<file path="src/rtl/reg_bank_write_arbiter_if.sv">
// Requester-side bundle for the register-bank write arbiter: request,
// select and data inputs plus ack/err and the bank drive lines.
interface reg_bank_write_arbiter_if #(
  parameter int NREQ = 3,
  parameter int NREG = 4,
  parameter int SELW = 2,
  parameter int W    = 8
);
  logic [NREQ-1:0]      req;
  logic [NREQ*SELW-1:0] sel;
  logic [NREQ*W-1:0]    wdata;
  logic [NREQ-1:0]      ack;
  logic                 err;
  logic [W-1:0]         bus_data;
  logic [NREG-1:0]      reg_clk;
  logic [2:0]           grant_id;
  logic                 busy;

  modport master (
    output req, sel, wdata,
    input  ack, err, bus_data, reg_clk, grant_id, busy
  );

  modport slave (
    input  req, sel, wdata,
    output ack, err, bus_data, reg_clk, grant_id, busy
  );
endinterface

</file>
<file path="src/rtl/reg_bank_write_arbiter.sv">
// Round-robin write sequencer for a bank of 374-style octal registers on a
// shared data bus. One write per 4 cycles: grant/drive bus, raise the
// register clock, drop it and ack, then a hold cycle with the bus stable.
module reg_bank_write_arbiter #(
  parameter int NREQ = 3,
  parameter int NREG = 4,
  parameter int SELW = 2,
  parameter int W    = 8
) (
  input logic                    clk,
  input logic                    rst,
  reg_bank_write_arbiter_if.slave bus
);

  typedef enum logic [1:0] {IDLE, SETUP, STROBE, HOLD} state_t;

  state_t          r_state, w_state_nxt;
  logic [2:0]      r_ptr, w_ptr_nxt;
  logic [2:0]      r_gnt, w_gnt_nxt;
  logic [SELW-1:0] r_sel, w_sel_nxt;
  logic [W-1:0]    r_data, w_data_nxt;
  logic [NREG-1:0] r_reg_clk, w_reg_clk_nxt;
  logic [NREQ-1:0] r_ack, w_ack_nxt;
  logic            r_err, w_err_nxt;
  logic            r_busy, w_busy_nxt;

  logic            w_found;
  logic [2:0]      w_pick;
  logic [SELW-1:0] w_pick_sel;
  logic [W-1:0]    w_pick_data;
  int              w_idx;

  // Per-select-code "register exists" table; avoids a range compare that
  // collapses to a constant when NREG fills the whole select space.
  logic [2**SELW-1:0] w_sel_ok;
  for (genvar g = 0; g < 2**SELW; g++) begin : g_sel_ok
    assign w_sel_ok[g] = (g < NREG) ? 1'b1 : 1'b0;
  end

  // Round-robin pick: first asserted req scanning upward from the pointer.
  always_comb begin
    w_found     = 1'b0;
    w_pick      = '0;
    w_pick_sel  = '0;
    w_pick_data = '0;
    w_idx       = 0;
    for (int k = 0; k < NREQ; k++) begin
      w_idx = int'(r_ptr) + k;
      if (w_idx >= NREQ) w_idx = w_idx - NREQ;
      if (!w_found && bus.req[w_idx]) begin
        w_found     = 1'b1;
        w_pick      = 3'(w_idx);
        w_pick_sel  = bus.sel[w_idx*SELW +: SELW];
        w_pick_data = bus.wdata[w_idx*W +: W];
      end
    end
  end

  // Next-state and next-output logic; every output is registered below.
  always_comb begin
    w_state_nxt   = r_state;
    w_ptr_nxt     = r_ptr;
    w_gnt_nxt     = r_gnt;
    w_sel_nxt     = r_sel;
    w_data_nxt    = r_data;
    w_busy_nxt    = r_busy;
    w_reg_clk_nxt = '0;
    w_ack_nxt     = '0;
    w_err_nxt     = 1'b0;
    case (r_state)
      IDLE: begin
        if (w_found) begin
          w_gnt_nxt   = w_pick;
          w_sel_nxt   = w_pick_sel;
          w_data_nxt  = w_pick_data;
          w_busy_nxt  = 1'b1;
          w_state_nxt = SETUP;
        end
      end
      SETUP: begin
        // Bus has had a full cycle of setup; raise the selected clock.
        for (int i = 0; i < NREG; i++)
          w_reg_clk_nxt[i] = (r_sel == SELW'(i));
        w_state_nxt = STROBE;
      end
      STROBE: begin
        for (int i = 0; i < NREQ; i++)
          w_ack_nxt[i] = (r_gnt == 3'(i));
        w_err_nxt   = !w_sel_ok[r_sel];
        w_ptr_nxt   = (r_gnt == 3'(NREQ-1)) ? 3'd0 : r_gnt + 3'd1;
        w_state_nxt = HOLD;
      end
      HOLD: begin
        // bus_data is left alone so the register sees hold time.
        w_busy_nxt  = 1'b0;
        w_state_nxt = IDLE;
      end
      default: w_state_nxt = IDLE;
    endcase
  end

  // State and output registers; reset aborts any transfer without ack.
  always_ff @(posedge clk or posedge rst) begin
    if (rst) begin
      r_state   <= IDLE;
      r_ptr     <= '0;
      r_gnt     <= '0;
      r_sel     <= '0;
      r_data    <= '0;
      r_reg_clk <= '0;
      r_ack     <= '0;
      r_err     <= 1'b0;
      r_busy    <= 1'b0;
    end else begin
      r_state   <= w_state_nxt;
      r_ptr     <= w_ptr_nxt;
      r_gnt     <= w_gnt_nxt;
      r_sel     <= w_sel_nxt;
      r_data    <= w_data_nxt;
      r_reg_clk <= w_reg_clk_nxt;
      r_ack     <= w_ack_nxt;
      r_err     <= w_err_nxt;
      r_busy    <= w_busy_nxt;
    end
  end

  assign bus.ack      = r_ack;
  assign bus.err      = r_err;
  assign bus.bus_data = r_data;
  assign bus.reg_clk  = r_reg_clk;
  assign bus.grant_id = r_gnt;
  assign bus.busy     = r_busy;

endmodule
</file>
<file path="src/flat_wrapper.sv">
// flat-port wrapper written by rule: the top's interface ports become plain ports
module reg_bank_write_arbiter_flat 
#(
  parameter int NREQ = 3,
  parameter int NREG = 4,
  parameter int SELW = 2,
  parameter int W    = 8
)
  (clk, rst, bus_req, bus_sel, bus_wdata, bus_ack, bus_err, bus_bus_data, bus_reg_clk, bus_grant_id, bus_busy);
  reg_bank_write_arbiter_if #(.NREQ(NREQ), .NREG(NREG), .SELW(SELW), .W(W)) bus_i ();
  input logic clk;
  input logic rst;
  input wire logic [$bits(bus_i.req)-1:0] bus_req;
  input wire logic [$bits(bus_i.sel)-1:0] bus_sel;
  input wire logic [$bits(bus_i.wdata)-1:0] bus_wdata;
  output wire logic [$bits(bus_i.ack)-1:0] bus_ack;
  output wire logic [$bits(bus_i.err)-1:0] bus_err;
  output wire logic [$bits(bus_i.bus_data)-1:0] bus_bus_data;
  output wire logic [$bits(bus_i.reg_clk)-1:0] bus_reg_clk;
  output wire logic [$bits(bus_i.grant_id)-1:0] bus_grant_id;
  output wire logic [$bits(bus_i.busy)-1:0] bus_busy;
  assign bus_i.req = bus_req;
  assign bus_i.sel = bus_sel;
  assign bus_i.wdata = bus_wdata;
  assign bus_ack = bus_i.ack;
  assign bus_err = bus_i.err;
  assign bus_bus_data = bus_i.bus_data;
  assign bus_reg_clk = bus_i.reg_clk;
  assign bus_grant_id = bus_i.grant_id;
  assign bus_busy = bus_i.busy;
  reg_bank_write_arbiter #(.NREQ(NREQ), .NREG(NREG), .SELW(SELW), .W(W)) u_core (.clk(clk), .rst(rst), .bus(bus_i));
endmodule
</file>
<file path="config.mk">
export PLATFORM = asap7
export DESIGN_NAME = reg_bank_write_arbiter_flat
export DESIGN_NICKNAME = d
export VERILOG_FILES = /design/src/rtl/reg_bank_write_arbiter_if.sv /design/src/rtl/reg_bank_write_arbiter.sv /design/src/flat_wrapper.sv
export SDC_FILE = /design/constraint.sdc
export NUM_CORES = 1
export LEC_CHECK = 0
export ABC_AREA = 1
export ABC_CLOCK_PERIOD_IN_PS = 1700
export BUFFER_PORTS_ARGS = -buffer_cell BUFx4_ASAP7_75t_R
export CORE_UTILIZATION = 59
export CORNER = WC
export DETAILED_ROUTE_END_ITERATION = 6
export GPL_ROUTABILITY_DRIVEN = 0
export PLACE_DENSITY = 0.81
export SYNTH_ARGS = -nofsm -noshare
export SYNTH_HDL_FRONTEND = slang
export SYNTH_SLANG_ARGS = --single-unit
</file>
<file path="constraint.sdc">
# times in ps, capacitances in fF
create_clock -name clk -period 1700 [get_ports clk]
set_input_delay 340 -clock clk [delete_from_list [all_inputs] [get_ports clk]]
set_output_delay 340 -clock clk [all_outputs]
set_load 0.5 [all_outputs]
</file>
<file path="asap7_excerpts/config.mk">
# From asap7/config.mk (excerpt)
# The design's config.mk overrides what is set with ?=.
export DONT_USE_CELLS          = *x1p*_ASAP7* *xp*_ASAP7*
export DONT_USE_CELLS          += SDF* ICG*
export MIN_ROUTING_LAYER       ?= M2
export MIN_CLK_ROUTING_LAYER   ?= M4
export MAX_ROUTING_LAYER       ?= M7
</file>
<file path="asap7_excerpts/tech.lef">
# From asap7/lef/asap7_tech_1x_201209.lef (excerpt)
LAYER M1
  TYPE ROUTING ;
  DIRECTION VERTICAL ;
  PITCH 0.036 ;
  WIDTH 0.018 ;
END M1
LAYER M2
  TYPE ROUTING ;
  DIRECTION HORIZONTAL ;
  WIDTH 0.018 ;
  PITCH 0.045 0.036 ;
END M2
LAYER M3
  TYPE ROUTING ;
  DIRECTION VERTICAL ;
  PITCH 0.036 ;
  WIDTH 0.018 ;
END M3
LAYER M4
  TYPE ROUTING ;
  DIRECTION HORIZONTAL ;
  PITCH 0.048 ;
  WIDTH 0.024 ;
END M4
LAYER M5
  TYPE ROUTING ;
  DIRECTION VERTICAL ;
  PITCH 0.048 ;
  WIDTH 0.024 ;
END M5
LAYER M6
  TYPE ROUTING ;
  DIRECTION HORIZONTAL ;
  PITCH 0.064 ;
  WIDTH 0.032 ;
END M6
LAYER M7
  TYPE ROUTING ;
  DIRECTION VERTICAL ;
  PITCH 0.064 ;
  WIDTH 0.032 ;
  TYPE ROUTING ;
  DIRECTION VERTICAL ;
END M7
# From asap7/lef/asap7sc7p5t_28_R_1x_220121a.lef (excerpt)
SITE asap7sc7p5t
  CLASS CORE ;
  SIZE 0.054 BY 0.270 ;
END asap7sc7p5t
</file>
<file path="asap7_excerpts/setRC.tcl">
# From asap7/setRC.tcl (excerpt)
# Resistance in kohm and capacitance in fF, per um of wire. Final timing uses extracted values instead.
set_layer_rc -layer M2 -resistance 4.62311E-02 -capacitance 1.84542E-01
set_layer_rc -layer M3 -resistance 3.63251E-02 -capacitance 1.53955E-01
set_layer_rc -layer M4 -resistance 2.03083E-02 -capacitance 1.89434E-01
set_layer_rc -layer M5 -resistance 1.93005E-02 -capacitance 1.71593E-01
set_layer_rc -layer M6 -resistance 1.18619E-02 -capacitance 1.76146E-01
set_layer_rc -layer M7 -resistance 1.25311E-02 -capacitance 1.47030E-01
set_wire_rc -signal -resistance 3.23151E-02 -capacitance 1.73323E-01
set_wire_rc -clock -resistance 5.13971E-02 -capacitance 1.44549E-01
</file>
<file path="asap7_excerpts/cells.lib">
/* Parts of the Liberty data used for synthesis and timing (excerpt, values as in the source).
   Cells: for some kinds of gate, the type with the most total area after synthesis (run 1). It also
   covers part of the worst setup path after layout (run 1). Some of that path's arcs have their
   delay table, with only the index points near the path's slews and loads. Where several tables fit
   an arc's edges, the slowest sets its delay; tables that set no delay on this path are left out.
   The other tables are samples, cut to their first index points. Units and nominal conditions, the
   same in each file, are given once. Everything else is left out. */
/* asap7/lib/NLDM/asap7sc7p5t_AO_RVT_SS_nldm_211120.lib.gz */
library (asap7sc7p5t_AO_RVT_SS_nldm_211120) {
  delay_model : table_lookup;
  capacitive_load_unit (1,ff);
  leakage_power_unit : "1pW";
  time_unit : "1ps";
  voltage_unit : "1V";
  nom_temperature : 100;
  nom_voltage : 0.63;
  operating_conditions (PVT_0P63V_100C) {
    process : 1;
    temperature : 100;
    voltage : 0.63;
  }
  lu_table_template (delay_template_7x7_x1) {
    variable_1 : input_net_transition;
    variable_2 : total_output_net_capacitance;
  }
  cell (AOI21x1_ASAP7_75t_R) {
    area : 0.11664;
    leakage_power () {
      value : 1808.77;
    }
    pin (Y) {
      direction : output;
      function : "(!A1 * !B) + (!A2 * !B)";
      timing () {
        related_pin : "A2";
        timing_sense : negative_unate;
        timing_type : combinational;
        cell_fall (delay_template_7x7_x1) {
          index_1 ("20, 40, 80");
          index_2 ("0.36, 0.72");
          values ( \
            "12.8582, 14.7071", \
            "16.4604, 18.6395", \
            "21.5378, 24.4208" \
          );
        }
      }
    }
    pin (A1) {
      direction : input;
      capacitance : 1.02945;
      rise_capacitance : 1.02081;
      fall_capacitance : 1.02945;
    }
    pin (A2) {
      direction : input;
      capacitance : 0.885352;
      rise_capacitance : 0.885352;
      fall_capacitance : 0.883103;
    }
    pin (B) {
      direction : input;
      capacitance : 1.06635;
      rise_capacitance : 1.06635;
      fall_capacitance : 1.06424;
    }
  }
}
/* asap7/lib/NLDM/asap7sc7p5t_INVBUF_RVT_SS_nldm_220122.lib.gz */
library (asap7sc7p5t_INVBUF_RVT_SS_nldm_211120) {
  lu_table_template (delay_template_7x7_x1) {
    variable_1 : input_net_transition;
    variable_2 : total_output_net_capacitance;
  }
  cell (BUFx2_ASAP7_75t_R) {
    area : 0.0729;
    pin (Y) {
      direction : output;
      function : "A";
      timing () {
        related_pin : "A";
        timing_sense : positive_unate;
        timing_type : combinational;
        cell_rise (delay_template_7x7_x1) {
          index_1 ("10, 20, 40");
          index_2 ("5.76, 11.52, 23.04, 46.08");
          values ( \
            "41.1868, 59.9505, 96.839, 170.67", \
            "44.8399, 63.53, 100.531, 174.337", \
            "51.6744, 70.2806, 107.291, 181.112" \
          );
        }
      }
    }
    pin (A) {
      direction : input;
      capacitance : 0.5065;
      rise_capacitance : 0.5065;
      fall_capacitance : 0.506375;
    }
  }
  cell (INVx2_ASAP7_75t_R) {
    area : 0.05832;
    pin (Y) {
      direction : output;
      function : "!A";
      timing () {
        related_pin : "A";
        timing_sense : negative_unate;
        timing_type : combinational;
        cell_rise (delay_template_7x7_x1) {
          index_1 ("80, 160");
          index_2 ("5.76, 11.52");
          values ( \
            "49.1032, 69.9361", \
            "65.9546, 95.3076" \
          );
        }
      }
    }
    pin (A) {
      direction : input;
      capacitance : 1.10936;
      rise_capacitance : 1.10936;
      fall_capacitance : 1.10765;
    }
  }
}
/* asap7/lib/NLDM/asap7sc7p5t_OA_RVT_SS_nldm_211120.lib.gz */
library (asap7sc7p5t_OA_RVT_SS_nldm_211120) {
  lu_table_template (delay_template_7x7_x1) {
    variable_1 : input_net_transition;
    variable_2 : total_output_net_capacitance;
  }
  cell (OAI21x1_ASAP7_75t_R) {
    area : 0.11664;
    leakage_power () {
      value : 1909.21;
    }
    pin (Y) {
      direction : output;
      function : "(!A1 * !A2) + (!B)";
      timing () {
        related_pin : "B";
        timing_sense : negative_unate;
        timing_type : combinational;
        when : "(!A1 * A2)";
        cell_fall (delay_template_7x7_x1) {
          index_1 ("40, 80");
          index_2 ("2.88, 5.76, 11.52");
          values ( \
            "32.918, 45.6785, 70.674", \
            "43.7124, 59.3138, 84.8061" \
          );
        }
      }
    }
    pin (A1) {
      direction : input;
      capacitance : 1.02824;
      rise_capacitance : 1.02824;
      fall_capacitance : 1.01848;
    }
    pin (A2) {
      direction : input;
      capacitance : 0.874367;
      rise_capacitance : 0.874367;
      fall_capacitance : 0.872499;
    }
    pin (B) {
      direction : input;
      capacitance : 1.16756;
      rise_capacitance : 1.16664;
      fall_capacitance : 1.16756;
    }
  }
}
/* asap7/lib/NLDM/asap7sc7p5t_SEQ_RVT_SS_nldm_220123.lib */
library (asap7sc7p5t_SEQ_RVT_SS_nldm_220123) {
  lu_table_template (delay_template_7x7) {
    variable_1 : input_net_transition;
    variable_2 : total_output_net_capacitance;
  }
  power_lut_template (passive_power_template_7x1) {
    variable_1 : input_transition_time;
  }
  cell (DFFASRHQNx1_ASAP7_75t_R) {
    area : 0.37908;
    leakage_power () {
      value : 4004.39;
    }
    pin (QN) {
      direction : output;
      function : "IQN";
      timing () {
        related_pin : "CLK";
        timing_sense : non_unate;
        timing_type : rising_edge;
        cell_rise (delay_template_7x7) {
          index_1 ("40, 80, 160");
          index_2 ("0.72, 1.44, 2.88");
          values ( \
            "87.9139, 96.0466, 109.524", \
            "98.813, 106.946, 120.426", \
            "114.235, 122.371, 135.837" \
          );
        }
      }
    }
    pin (CLK) {
      direction : input;
      capacitance : 0.433982;
      rise_capacitance : 0.433982;
      fall_capacitance : 0.433396;
      internal_power () {
        when : "(!D * !RESETN * !SETN * !QN)";
        rise_power (passive_power_template_7x1) {
          index_1 ("5, 10, 20");
          values ( \
            "0.212268, 0.210696, 0.208206" \
          );
        }
      }
    }
    pin (D) {
      direction : input;
      capacitance : 0.527811;
      rise_capacitance : 0.527811;
      fall_capacitance : 0.521693;
    }
    pin (RESETN) {
      direction : input;
      capacitance : 0.704025;
      rise_capacitance : 0.704025;
      fall_capacitance : 0.701066;
    }
    pin (SETN) {
      direction : input;
      capacitance : 1.02641;
      rise_capacitance : 1.02641;
      fall_capacitance : 1.0259;
    }
    ff (IQN,IQNN) {
      clear : "!SETN";
      clocked_on : "CLK";
      next_state : "!D";
      preset : "!RESETN";
    }
  }
}
/* asap7/lib/NLDM/asap7sc7p5t_SIMPLE_RVT_SS_nldm_211120.lib.gz */
library (asap7sc7p5t_SIMPLE_RVT_SS_nldm_211120) {
  lu_table_template (delay_template_7x7_x1) {
    variable_1 : input_net_transition;
    variable_2 : total_output_net_capacitance;
  }
  cell (NAND2x1_ASAP7_75t_R) {
    area : 0.08748;
    pin (Y) {
      direction : output;
      function : "(!A) + (!B)";
      timing () {
        related_pin : "B";
        timing_sense : negative_unate;
        timing_type : combinational;
        cell_rise (delay_template_7x7_x1) {
          index_1 ("80, 160");
          index_2 ("0.72, 1.44");
          values ( \
            "30.7731, 39.3122", \
            "41.2719, 53.0757" \
          );
        }
      }
    }
    pin (A) {
      direction : input;
      capacitance : 0.924899;
      rise_capacitance : 0.924899;
      fall_capacitance : 0.89242;
    }
    pin (B) {
      direction : input;
      capacitance : 0.924444;
      rise_capacitance : 0.924352;
      fall_capacitance : 0.924444;
    }
  }
  cell (NOR2x1_ASAP7_75t_R) {
    area : 0.08748;
    pin (Y) {
      direction : output;
      function : "(!A * !B)";
      timing () {
        related_pin : "A";
        timing_sense : negative_unate;
        timing_type : combinational;
        cell_fall (delay_template_7x7_x1) {
          index_1 ("80, 160");
          index_2 ("0.72, 1.44");
          values ( \
            "32.5823, 38.8807", \
            "45.3184, 54.0087" \
          );
        }
      }
    }
    pin (A) {
      direction : input;
      capacitance : 0.940205;
      rise_capacitance : 0.913092;
      fall_capacitance : 0.940205;
    }
    pin (B) {
      direction : input;
      capacitance : 0.955654;
      rise_capacitance : 0.955654;
      fall_capacitance : 0.953931;
    }
  }
}
</file>
-- The excerpt's cells in the synthesized netlist (run 1)
- cells by type (cell ; number ; area (um^2)):
    DFFASRHQNx1 ; 26 ; 9.856
    OAI21x1 ; 45 ; 5.249
    AOI21x1 ; 40 ; 4.666
    NOR2x1 ; 53 ; 4.636
    NAND2x1 ; 49 ; 4.287
    BUFx2 ; 9 ; 0.656
    INVx2 ; 2 ; 0.117
    other types (22) ; 149 ; 12.335
    total ; 373 ; 41.801

-- Slew, load and delay along the final worst setup path (run 1)
Loads are pin plus wire capacitance. Wire resistance can move a delay away from a plain table lookup.
- path type: flip-flop to flip-flop
- launch clock arrival: 72.7 ps
- arc by arc (cell ; pins ; edges ; wire delay to the input (ps) ; input transition (ps) ; fanout ; output load (fF) ; arc delay (ps) ; output arrival (ps)):
    DFFASRHQNx1 ; CLK->QN ; rise->rise ; 0.0 ; 62.7 ; 1 ; 0.57 ; 92.3 ; 165.1
    BUFx2 ; A->Y ; rise->rise ; 0.0 ; 26.8 ; 18 ; 22.80 ; 97.8 ; 262.9
    INVx3 ; A->Y ; rise->fall ; 6.3 ; 180.2 ; 6 ; 6.55 ; 54.2 ; 323.4
    OAI21x1 ; A2->Y ; fall->rise ; 0.3 ; 62.6 ; 5 ; 5.97 ; 63.0 ; 386.7
    AOI21x1 ; B->Y ; rise->fall ; 0.2 ; 101.1 ; 12 ; 9.35 ; 75.4 ; 462.3
    NAND2x1 ; B->Y ; fall->rise ; 0.4 ; 112.1 ; 1 ; 1.21 ; 41.7 ; 504.4
    OAI21x1 ; B->Y ; rise->fall ; 0.1 ; 47.5 ; 3 ; 3.28 ; 36.7 ; 541.1
    NOR2x1 ; B->Y ; fall->rise ; 0.3 ; 44.4 ; 3 ; 3.01 ; 38.9 ; 580.3
    AOI21x1 ; A2->Y ; rise->fall ; 0.1 ; 54.7 ; 1 ; 0.57 ; 19.7 ; 600.1
    BUFx2 ; A->Y ; fall->fall ; 0.0 ; 30.1 ; 15 ; 16.49 ; 73.6 ; 673.8
    INVx2 ; A->Y ; fall->rise ; 4.1 ; 96.2 ; 9 ; 9.34 ; 66.1 ; 743.9
    NOR2x1 ; A->Y ; rise->fall ; 1.0 ; 90.0 ; 1 ; 1.04 ; 37.0 ; 782.0
    AOI21x1 ; A2->Y ; fall->rise ; 0.1 ; 35.2 ; 1 ; 0.78 ; 22.3 ; 804.4
- arrival: 804.5 ps
- required time: 1743.2 ps
- setup slack: 938.8 ps

==> flow_metrics.py, run 1 <==
metrics = {
    "outcome": {
        "status": "finished, final reports clean",
    },
    "timing": {
        "slew_violations": 0,
        "fin_skew_ps": 8.63,
        "setup_tns_ps": 0,
        "setup_ws_ps": 939,
        "hold_viol": 0,
        "max_slew_margin": 0.111,
        "min_period_ps": 761,
        "fmax_ghz": 1.31,
        "setup_viol": 0,
        "tightest_slew_ps": 284,
        "rsz0062_at_grt": "false",
        "fin_crit_sh": 0.448,
    },
    "detailed_routing": {
        "antenna_left": 0,
        "drt_iter0_drc": 65,
        "drc_errors": 0,
        "wire_per_inst_um": 1.72,
        "routed_wirelength_um": 867,
        "via_per_inst": 6.45,
        "dr.pass1.iters": 3,
        "num_vias": 3249,
    },
    "yosys": {
        "ys_types": 29,
        "yosysWarnings": 1,
        "seq_area_frac_synth": 0.236,
        "syn_area_um2": 41.8,
        "syn_inst": 373,
        "syn_avg_cell_area_um2": 0.112,
        "synth.ff_latch_count": 26,
    },
    "global_route": {
        "grt.overflow.total": 0,
        "grt_max_degree": 27,
        "grt_pass1_wl_mm": 1.43,
        "grt.m3_usage": 0.198,
        "grt_busiest_layer": "M2",
        "track_usage": 0.0993,
        "m2_usage": 0.242,
        "use_m4": 0.0155,
        "grt_pass1_vias": 3066,
    },
    "die": {
        "rows": 30,
        "start_util": 0.617,
        "ios": 55,
        "die_w_um": 10.4,
        "dieArea_um2": 109,
        "die-height_um": 10.4,
        "coreArea_um2": 67.8,
    },
    "placed_design": {
        "io_buffers": 53,
        "dp_hpwl_um": 702,
        "dp_cells": 501,
        "dp_slack_ps": 938,
        "place_area_um2": 49.1,
    },
    "cells_and_area": {
        "drive_above_1_share": 0.221,
        "diodes": 0,
        "design_area_um2": 49.3,
        "mostFrequentLayoutCell": "INVx1",
        "num-fill-cells": 400,
        "instances_no_fill": 504,
        "fin_nets": 481,
        "synthToLayoutAreaGrowth_pct": 17.9,
        "mostFrequentLayoutCells": "54 x INVx1, 53 x NOR2x1, 53 x BUFx4, 49 x NAND2x1, 45 x OAI21x1",
    },
    "critical_path": {
        "startpoint_type": "register",
        "worstPathCellList": "BUFx2 > INVx3 > OAI21x1 > AOI21x1 > NAND2x1 > OAI21x1 > NOR2x1 > AOI21x1 > BUFx2 > INVx2 > NOR2x1 > AOI21x1",
        "critical-path-max-stage-delay_ps": 98,
        "r2r_end": "u_core.bus.bus_data[2]",
        "timing.rr.start": "u_core.r_ptr[0]",
        "end_kind": "register",
        "cp.arrival_ps": 804,
        "startpoint": "u_core.r_ptr[0]",
        "cp.required_ps": 1743,
        "cp_max_fo": 18,
        "slowest_stage": "BUFx2",
        "r2r_slack_ps": 939,
        "cp_common_cell": "AOI21x1",
        "crit_type": "reg2reg",
        "worstRegToRegCells": 12,
    },
    "clock_tree": {
        "clk_pin_slew_ps": 63,
        "clockBufferDepth": 2,
        "postCtsSetupBuffers": 0,
        "ctsResizeCount": 0,
        "cts_hold_buf": 0,
        "cts-root-buf": "BUFx2",
        "cts.sinks": 26,
        "cts_max_level": 1,
        "cts_buffers": 3,
        "cts_tree": "done",
        "clk_latency_ps": 73,
    },
    "hold_path": {
        "hold_depth": 1,
        "hold_end": "u_core.r_state[0]",
        "hold_start": "u_core.r_state[1]",
        "hold_path_class": "reg2reg",
    },
    "flow_run": {
        "cap_violations": 0,
    },
}
==> state kept, by name (all words and copies together) (netlist names) <==
name,cells
u_core.bus.busy,1
u_core.bus.bus_data,8
u_core.bus.reg_clk,4
u_core.r_ptr,3
u_core.r_sel,2
u_core.r_state,2
u_core.bus.ack,3
u_core.bus.grant_id,3
==> layout make-up <==
class	instances	area [um2]	area share
multi-input cells	273	28.0	0.567
flip-flops and latches	26	9.86	0.200
repair buffers	57	5.70	0.116
inverters	58	2.62	0.0532
well taps	60	1.75	0.0355
tie cells	27	1.18	0.0240
clock buffers	3	0.219	0.00444
==> worst max-delay path, delay by kind of cell, from the launching register on <==
family	cells	cell delay, ps
flip-flops	1	92
buffers and inverters	4	292
AND/OR/NAND/NOR	3	118
AO/OA/AOI/OAI	5	217
==> how the worst max path moves through the flow <==
stage	slack [ps]	end
5_1_grt	916	u_core.bus.bus_data[2]
3_5_place_dp	938	u_core.bus.bus_data[2]
3_3_place_gp	949	u_core.bus.bus_data[0]
4_1_cts	947	u_core.bus.bus_data[2]
6_report	939	u_core.bus.bus_data[2]
2_1_floorplan	1052	u_core.bus.grant_id[2]
==> routing by layer <==
layer	up-vias	wire, um
M6	0	0
M1	1313	-
M7	-	0
M4	26	85
M3	202	423
M5	0	29
M2	1708	329
==> synth_stat cells, drive strengths merged <==
cell       instances  area (um2)
AOI22              4       0.583
NAND2             54        5.02
TIEHI              1      0.0437
OR2                1      0.0875
TIELO              1      0.0437
AND2              17        1.49
NAND3              2       0.321
BUF               14        1.27
XOR2               2       0.321
OA21               6       0.612
AND4               1       0.102
AND3              10       0.875
AO31               1       0.233
AOI21             40        4.67
OR3               10       0.875
DFFASRHQN         26        9.86
NOR3               5       0.802
AO21              19        1.66
INV               58        2.62
OA22               1       0.146
OAI22              1       0.146
NOR2              54        4.78
OAI21             45        5.25
==> per-stage QoR <==
stage,hold WS [ps],utilization
finish,94.0,0.727
global route,97.2,0.727
CTS,93.9,0.727
detailed placement,101,0.724
global placement,98.9,0.724
floorplan,93.7,-
==> kinds of logic (layout without fill, tap and decap cells) <==
group           Yosys count  count (layout)  synth area share
flops                    26              26             0.236
other cells               2              27           0.00209
xor+xnor                  2               2           0.00767
compound gates          117             117             0.318
simple gates            154             154             0.343
buf+inv                  72             118            0.0931
Power of run 1 is not shown: default switching activity piles up to over one toggle a cycle in this logic, so the estimate is an artifact.
==> run 2: changes to the inputs <==
ABC_AREA = 0   (was 1)
ABC_CLOCK_PERIOD_IN_PS = 749   (was 1700)
CORE_UTILIZATION = 58   (was 59)
PLACE_DENSITY = 0.8   (was 0.81)
clock period = 749 ps   (was 1700 ps; I/O delays follow)
==> flow_metrics.py, run 2 <==
metrics = {
    "outcome": {
        "status": "finished, final reports clean",
    },
    "clock_tree": {
        "clk_pin_slew_ps": 63,
        "postCtsSetupBuffers": 0,
        "cts_buffers": 3,
        "cts_hold_buf": 0,
        "cts.sinks": 26,
        "cts_tree": "done",
        "clk_latency_ps": 73,
        "ctsResizeCount": 0,
        "cts_max_level": 1,
        "clockBufferDepth": 2,
        "cts-root-buf": "BUFx2",
    },
    "cells_and_area": {
        "design_area_um2": 46.8,
        "mostFrequentLayoutCell": "BUFx4",
        "fin_nets": 419,
        "largest_register_ffs": 8,
        "num-fill-cells": 386,
        "drive_above_1_share": 0.401,
        "diodes": 0,
        "mostFrequentLayoutCells": "53 x BUFx4, 43 x AO21x1, 37 x AND2x2, 31 x AO221x1, 29 x INVx1",
        "synthToLayoutAreaGrowth_pct": 14.9,
    },
    "critical_path": {
        "cp.required_ps": 795,
        "cp_max_fo": 44,
        "worstPathCellList": "BUFx2 > NAND2x1 > OA33x2 > AND4x1 > BUFx3 > AND3x1 > AO211x2",
        "slowest_stage": "DFFASRHQNx1",
        "critical-path-max-stage-delay_ps": 122,
        "worst-path-buf-inv": 2,
        "startpoint_type": "register",
        "end_kind": "register",
        "crit_family": "buffers and inverters",
        "cp.arrival_ps": 638,
        "crit_type": "reg2reg",
    },
    "detailed_routing": {
        "drc_errors": 0,
        "via_per_inst": 7.54,
        "routed_wirelength_um": 826,
        "dr.pass1.iters": 4,
        "drt_iter0_drc": 157,
        "num_vias": 3334,
        "antenna_left": 0,
        "wire_per_inst_um": 1.87,
    },
    "timing": {
        "fin_crit_sh": 0.791,
        "min_period_ps": 593,
        "hold_viol": 0,
        "slew_violations": 0,
        "setup_viol": 0,
        "setup_ws_ps": 156,
        "setup_tns_ps": 0,
        "tightest_slew_ps": 224,
        "max_slew_margin": 0.300,
        "holdWs_ps": 106,
        "fin_skew_ps": 9.29,
        "fmax_ghz": 1.69,
        "rsz0062_at_grt": "false",
    },
    "hold_path": {
        "hold_path_class": "reg2reg",
    },
    "global_route": {
        "grt_pass1_wl_mm": 1.37,
        "grt.overflow.total": 0,
        "grt_max_degree": 45,
        "track_usage": 0.0936,
        "grt_pass1_vias": 2906,
    },
    "yosys": {
        "yosys-top-cells-count": "43 x AO21x1, 37 x AND2x2, 31 x AO221x1",
        "synth.ff_latch_count": 26,
        "async_flop_share": 1.00,
        "yosys.area.top_type": "DFFASRHQNx1",
        "netlist_top_cells_area": "DFFASRHQNx1 24%, AO221x1 11%, AO21x1 9.2%, AND2x2 8.0%, AO211x2 5.7%",
        "seq_area_frac_synth": 0.242,
        "syn_avg_cell_area_um2": 0.126,
        "syn_area_um2": 40.7,
        "synth_ff_type": "DFFASRHQNx1",
        "yosysMostFrequentCell": "AO21x1",
        "synth_top_area_frac": 0.242,
        "yosysWarnings": 1,
        "ys_types": 34,
        "syn_inst": 324,
    },
    "die": {
        "die_w_um": 10.4,
        "rows": 30,
        "ios": 55,
        "coreArea_um2": 67.4,
        "dieArea_um2": 108,
        "start_util": 0.604,
        "die-height_um": 10.4,
    },
    "flow_run": {
        "cap_violations": 0,
    },
    "placed_design": {
        "place_area_um2": 46.5,
        "dp_slack_ps": 169,
        "dp_hpwl_um": 607,
        "io_buffers": 53,
    },
    "power_and_ir_drop": {
        "finalPower_mw": 0.316,
        "p_per_area_mw_per_mm2": 6760,
        "p_leak_nw": 456,
        "peakVddDrop_v": 0.00197,
    },
}
run 2: cell count changes in the layout (fill, tap and decap cells not counted), sizes merged, moves of 10 or more:
cell,change
OA221,+10
AO211,+10
OAI21,-45
NOR2,-40
NAND2,-46
AO32,+11
AND3,+11
OR2,+11
AO221,+31
AO21,+24
AOI21,-37
INV,-26
AND2,+20
run 2: stage by stage:
stage	instances	util
final	442	0.694
after global routing	442	0.694
after CTS	442	0.694
after detailed placement	439	0.691
after global placement	439	0.691
after floorplan	349	-
run 2: metal layers:
layer  share of wire  wire [um]  global-route usage  vias to the layer above
M1                 -          -                   -                     1296
M2              0.37        303               0.241                     1749
M3              0.46        383               0.170                      261
M4              0.13        109              0.0186                       28
M5             0.035         29              0.0286                        0
M6                 0          0                   0                        0
M7                 0          0                   0                        -
run 2: power breakdown:
part | total (mW) | internal [mW] | switching, mW | leakage [nW]
registers | 0.0634 | 0.0493 | 0.0141 | 56.7
logic | 0.241 | 0.128 | 0.112 | 397
clock network | 0.0118 | 0.00326 | 0.00852 | 2.83
run 2: path summary, 6_finish.rpt:
path                            slack, ps                     end  cells after the start            start
worst max-delay path                  156  u_core.bus.bus_data[7]                      7  u_core.r_ptr[0]
worst min-delay path                  106         u_core.bus.busy                      2  u_core.bus.busy
worst max register to register        156  u_core.bus.bus_data[7]                      7  u_core.r_ptr[0]
worst min register to register        106         u_core.bus.busy                      2  u_core.bus.busy
max in group asynchronous             560   u_core.bus.reg_clk[3]                      3              rst
min in group asynchronous             143  u_core.bus.bus_data[6]                      3              rst
run 2: tightest hold or removal path, stage by stage (launching register included):
cell and delay (ps):
DFFASRHQNx1 88, INVx1 18, AO22x1 34
run 2: logic make-up after synthesis:
family,after synthesis,synth area share
AO/OA/AOI/OAI,128,0.413
AND/OR/NAND/NOR,107,0.236
buffers and inverters,61,0.107
flip-flops,26,0.242
other,2,0.00215
run 2: layout make-up:
cell class | instances | area (um2) | area share
Timing Repair Buffer | 59 | 5.86 | 0.125
Multi-Input combinational cell | 235 | 26.4 | 0.565
Tie cell | 27 | 1.18 | 0.0253
Clock buffer | 3 | 0.219 | 0.00468
Tap cell | 60 | 1.75 | 0.0374
Inverter | 32 | 1.49 | 0.0318
Sequential cell | 26 | 9.86 | 0.211
Note: power is estimated with default switching activity, not from simulation.
==> run 3: changes to the inputs <==
ABC_CLOCK_PERIOD_IN_PS = 600   (was 749)
clock period = 600 ps   (was 749 ps; I/O delays follow)
==> flow_metrics.py, run 3 (synthesis results as in run 2) <==
metrics = {
    "outcome": {
        "status": "finished, final reports clean",
    },
    "detailed_routing": {
        "num_vias": 3439,
        "wire_per_inst_um": 1.96,
        "dr.pass1.iters": 4,
        "drt_iter0_drc": 125,
        "antenna_left": 0,
        "routed_wirelength_um": 875,
        "drc_errors": 0,
        "via_per_inst": 7.69,
    },
    "timing": {
        "rsz0062_at_grt": "false",
        "setup_viol": 0,
        "slew_violations": 0,
        "fin_crit_sh": 0.874,
        "min_period_ps": 524,
        "hold_viol": 0,
        "max_slew_margin": 0.276,
        "fin_skew_ps": 6.56,
        "fmax_ghz": 1.91,
        "setup_tns_ps": 0,
        "tightest_slew_ps": 232,
    },
    "die": {
        "dieArea_um2": 108,
        "ios": 55,
        "rows": 30,
        "die_w_um": 10.4,
        "start_util": 0.604,
        "coreArea_um2": 67.4,
        "die-height_um": 10.4,
    },
    "global_route": {
        "track_usage": 0.0971,
        "grt_max_degree": 44,
        "grt.overflow.total": 0,
        "grt_pass1_wl_mm": 1.40,
        "grt_pass1_vias": 3011,
    },
    "power_and_ir_drop": {
        "p_per_area_mw_per_mm2": 8450,
        "power.share.clock": 0.038,
        "peakVddDrop_v": 0.00252,
        "sw_frac_of_total": 0.428,
        "p_int_mw": 0.228,
        "p_sw_mw": 0.171,
        "p_seq_frac": 0.199,
        "p_leak_nw": 463,
        "pwr-share-comb": 0.763,
    },
    "cells_and_area": {
        "mostFrequentLayoutCell": "BUFx4",
        "design_area_um2": 47.2,
        "largest_register_ffs": 8,
        "mostFrequentLayoutCells": "53 x BUFx4, 43 x AO21x1, 37 x AND2x2, 31 x AO221x1, 29 x INVx1",
        "fin_nets": 424,
        "synthToLayoutAreaGrowth_pct": 16.0,
        "diodes": 0,
        "num-fill-cells": 386,
        "drive_above_1_share": 0.408,
    },
    "clock_tree": {
        "cts_buffers": 3,
        "cts_hold_buf": 0,
        "cts_tree": "done",
        "clk_pin_slew_ps": 62,
        "ctsResizeCount": 0,
        "cts-root-buf": "BUFx2",
        "postCtsSetupBuffers": 0,
        "cts_max_level": 1,
        "cts.sinks": 26,
        "clk_latency_ps": 73,
        "clockBufferDepth": 2,
    },
    "placed_design": {
        "io_buffers": 53,
        "dp_hpwl_um": 635,
        "place_area_um2": 47.0,
    },
    "critical_path": {
        "cp_common_cell": "AO21x1",
        "end_kind": "register",
        "startpoint": "u_core.r_ptr[0]",
        "timing.rr.start": "u_core.r_ptr[0]",
        "crit_type": "reg2reg",
        "cp.arrival_ps": 573,
        "startpoint_type": "register",
        "r2r_end": "u_core.r_sel[1]",
        "slowest_stage": "DFFASRHQNx1",
        "cp.required_ps": 648,
        "worstRegToRegCells": 7,
        "worstPathCellList": "BUFx2 > AND2x2 > AO21x1 > AND3x1 > AO21x1 > AO32x1 > AO211x2",
        "cp_max_fo": 18,
        "endpoint": "u_core.r_sel[1]",
        "critical-path-max-stage-delay_ps": 153,
        "r2r_slack_ps": 76,
    },
    "flow_run": {
        "cap_violations": 0,
    },
    "hold_path": {
        "hold_path_class": "reg2reg",
    },
}
run 3: cell types whose count changed in the layout (fill, tap and decap cells not counted):
cell   previous run  this run
BUFx2             8        12
BUFx3             1         0
BUFx5             0         2
run 3: critical path, delay by kind of cell, from the launching register on:
kind / cells / cell delay [ps]
DFF: 1 / 153
AOI/OAI and AO/OA: 4 / 182
buffers and inverters: 1 / 86
and+or+nand+nor: 2 / 78
run 3: power groups by stage:
stage               clock network, mW  logic [mW]  registers [mW]
floorplan                           0       0.274          0.0749
global placement                    0       0.299          0.0799
detailed placement                  0       0.302          0.0803
CTS                            0.0152       0.303          0.0791
global route                   0.0161       0.318          0.0806
finish                         0.0151       0.305          0.0793
run 3: worst min-delay path by stage:
stage	startpoint	endpoint	slack (ps)	depth (start not counted)
after global routing	bus_req[2]	u_core.bus.grant_id[1]	103	3
after global placement	u_core.bus.busy	u_core.bus.busy	106	2
after CTS	bus_req[2]	u_core.bus.grant_id[1]	105	3
final	u_core.bus.busy	u_core.bus.busy	105	2
after detailed placement	u_core.bus.busy	u_core.bus.busy	107	2
after floorplan	u_core.bus.busy	u_core.bus.busy	104	2
run 3: routing by layer:
metal / GRT usage / vias up / part of all wire / wire length, um
M4: 0.0179 / 26 / 0.13 / 113
M2: 0.241 / 1828 / 0.37 / 321
M7: 0 / - / 0 / 0
M3: 0.186 / 279 / 0.47 / 409
M5: 0.0282 / 0 / 0.035 / 31
M1: - / 1306 / - / -
M6: 0 / 0 / 0 / 0
run 3: through the flow:
step	hold WS [ps]	utilization	power, mW	setup slack (ps)	std cells
global route	103	0.701	0.415	55.9	447
global placement	106	0.697	0.379	94.7	444
finish	105	0.701	0.399	75.8	447
CTS	105	0.701	0.397	74.0	447
floorplan	104	-	0.349	166	349
detailed placement	107	0.697	0.382	82.2	444
run 3: layout make-up:
cell class,instances,area (um2),share of cell area
well taps,60,1.75,0.0371
multi-input cells,235,26.4,0.559
tie cells,27,1.18,0.0250
inverters,32,1.49,0.0315
clock buffers,3,0.219,0.00463
flip-flops and latches,26,9.86,0.209
repair buffers,64,6.30,0.133
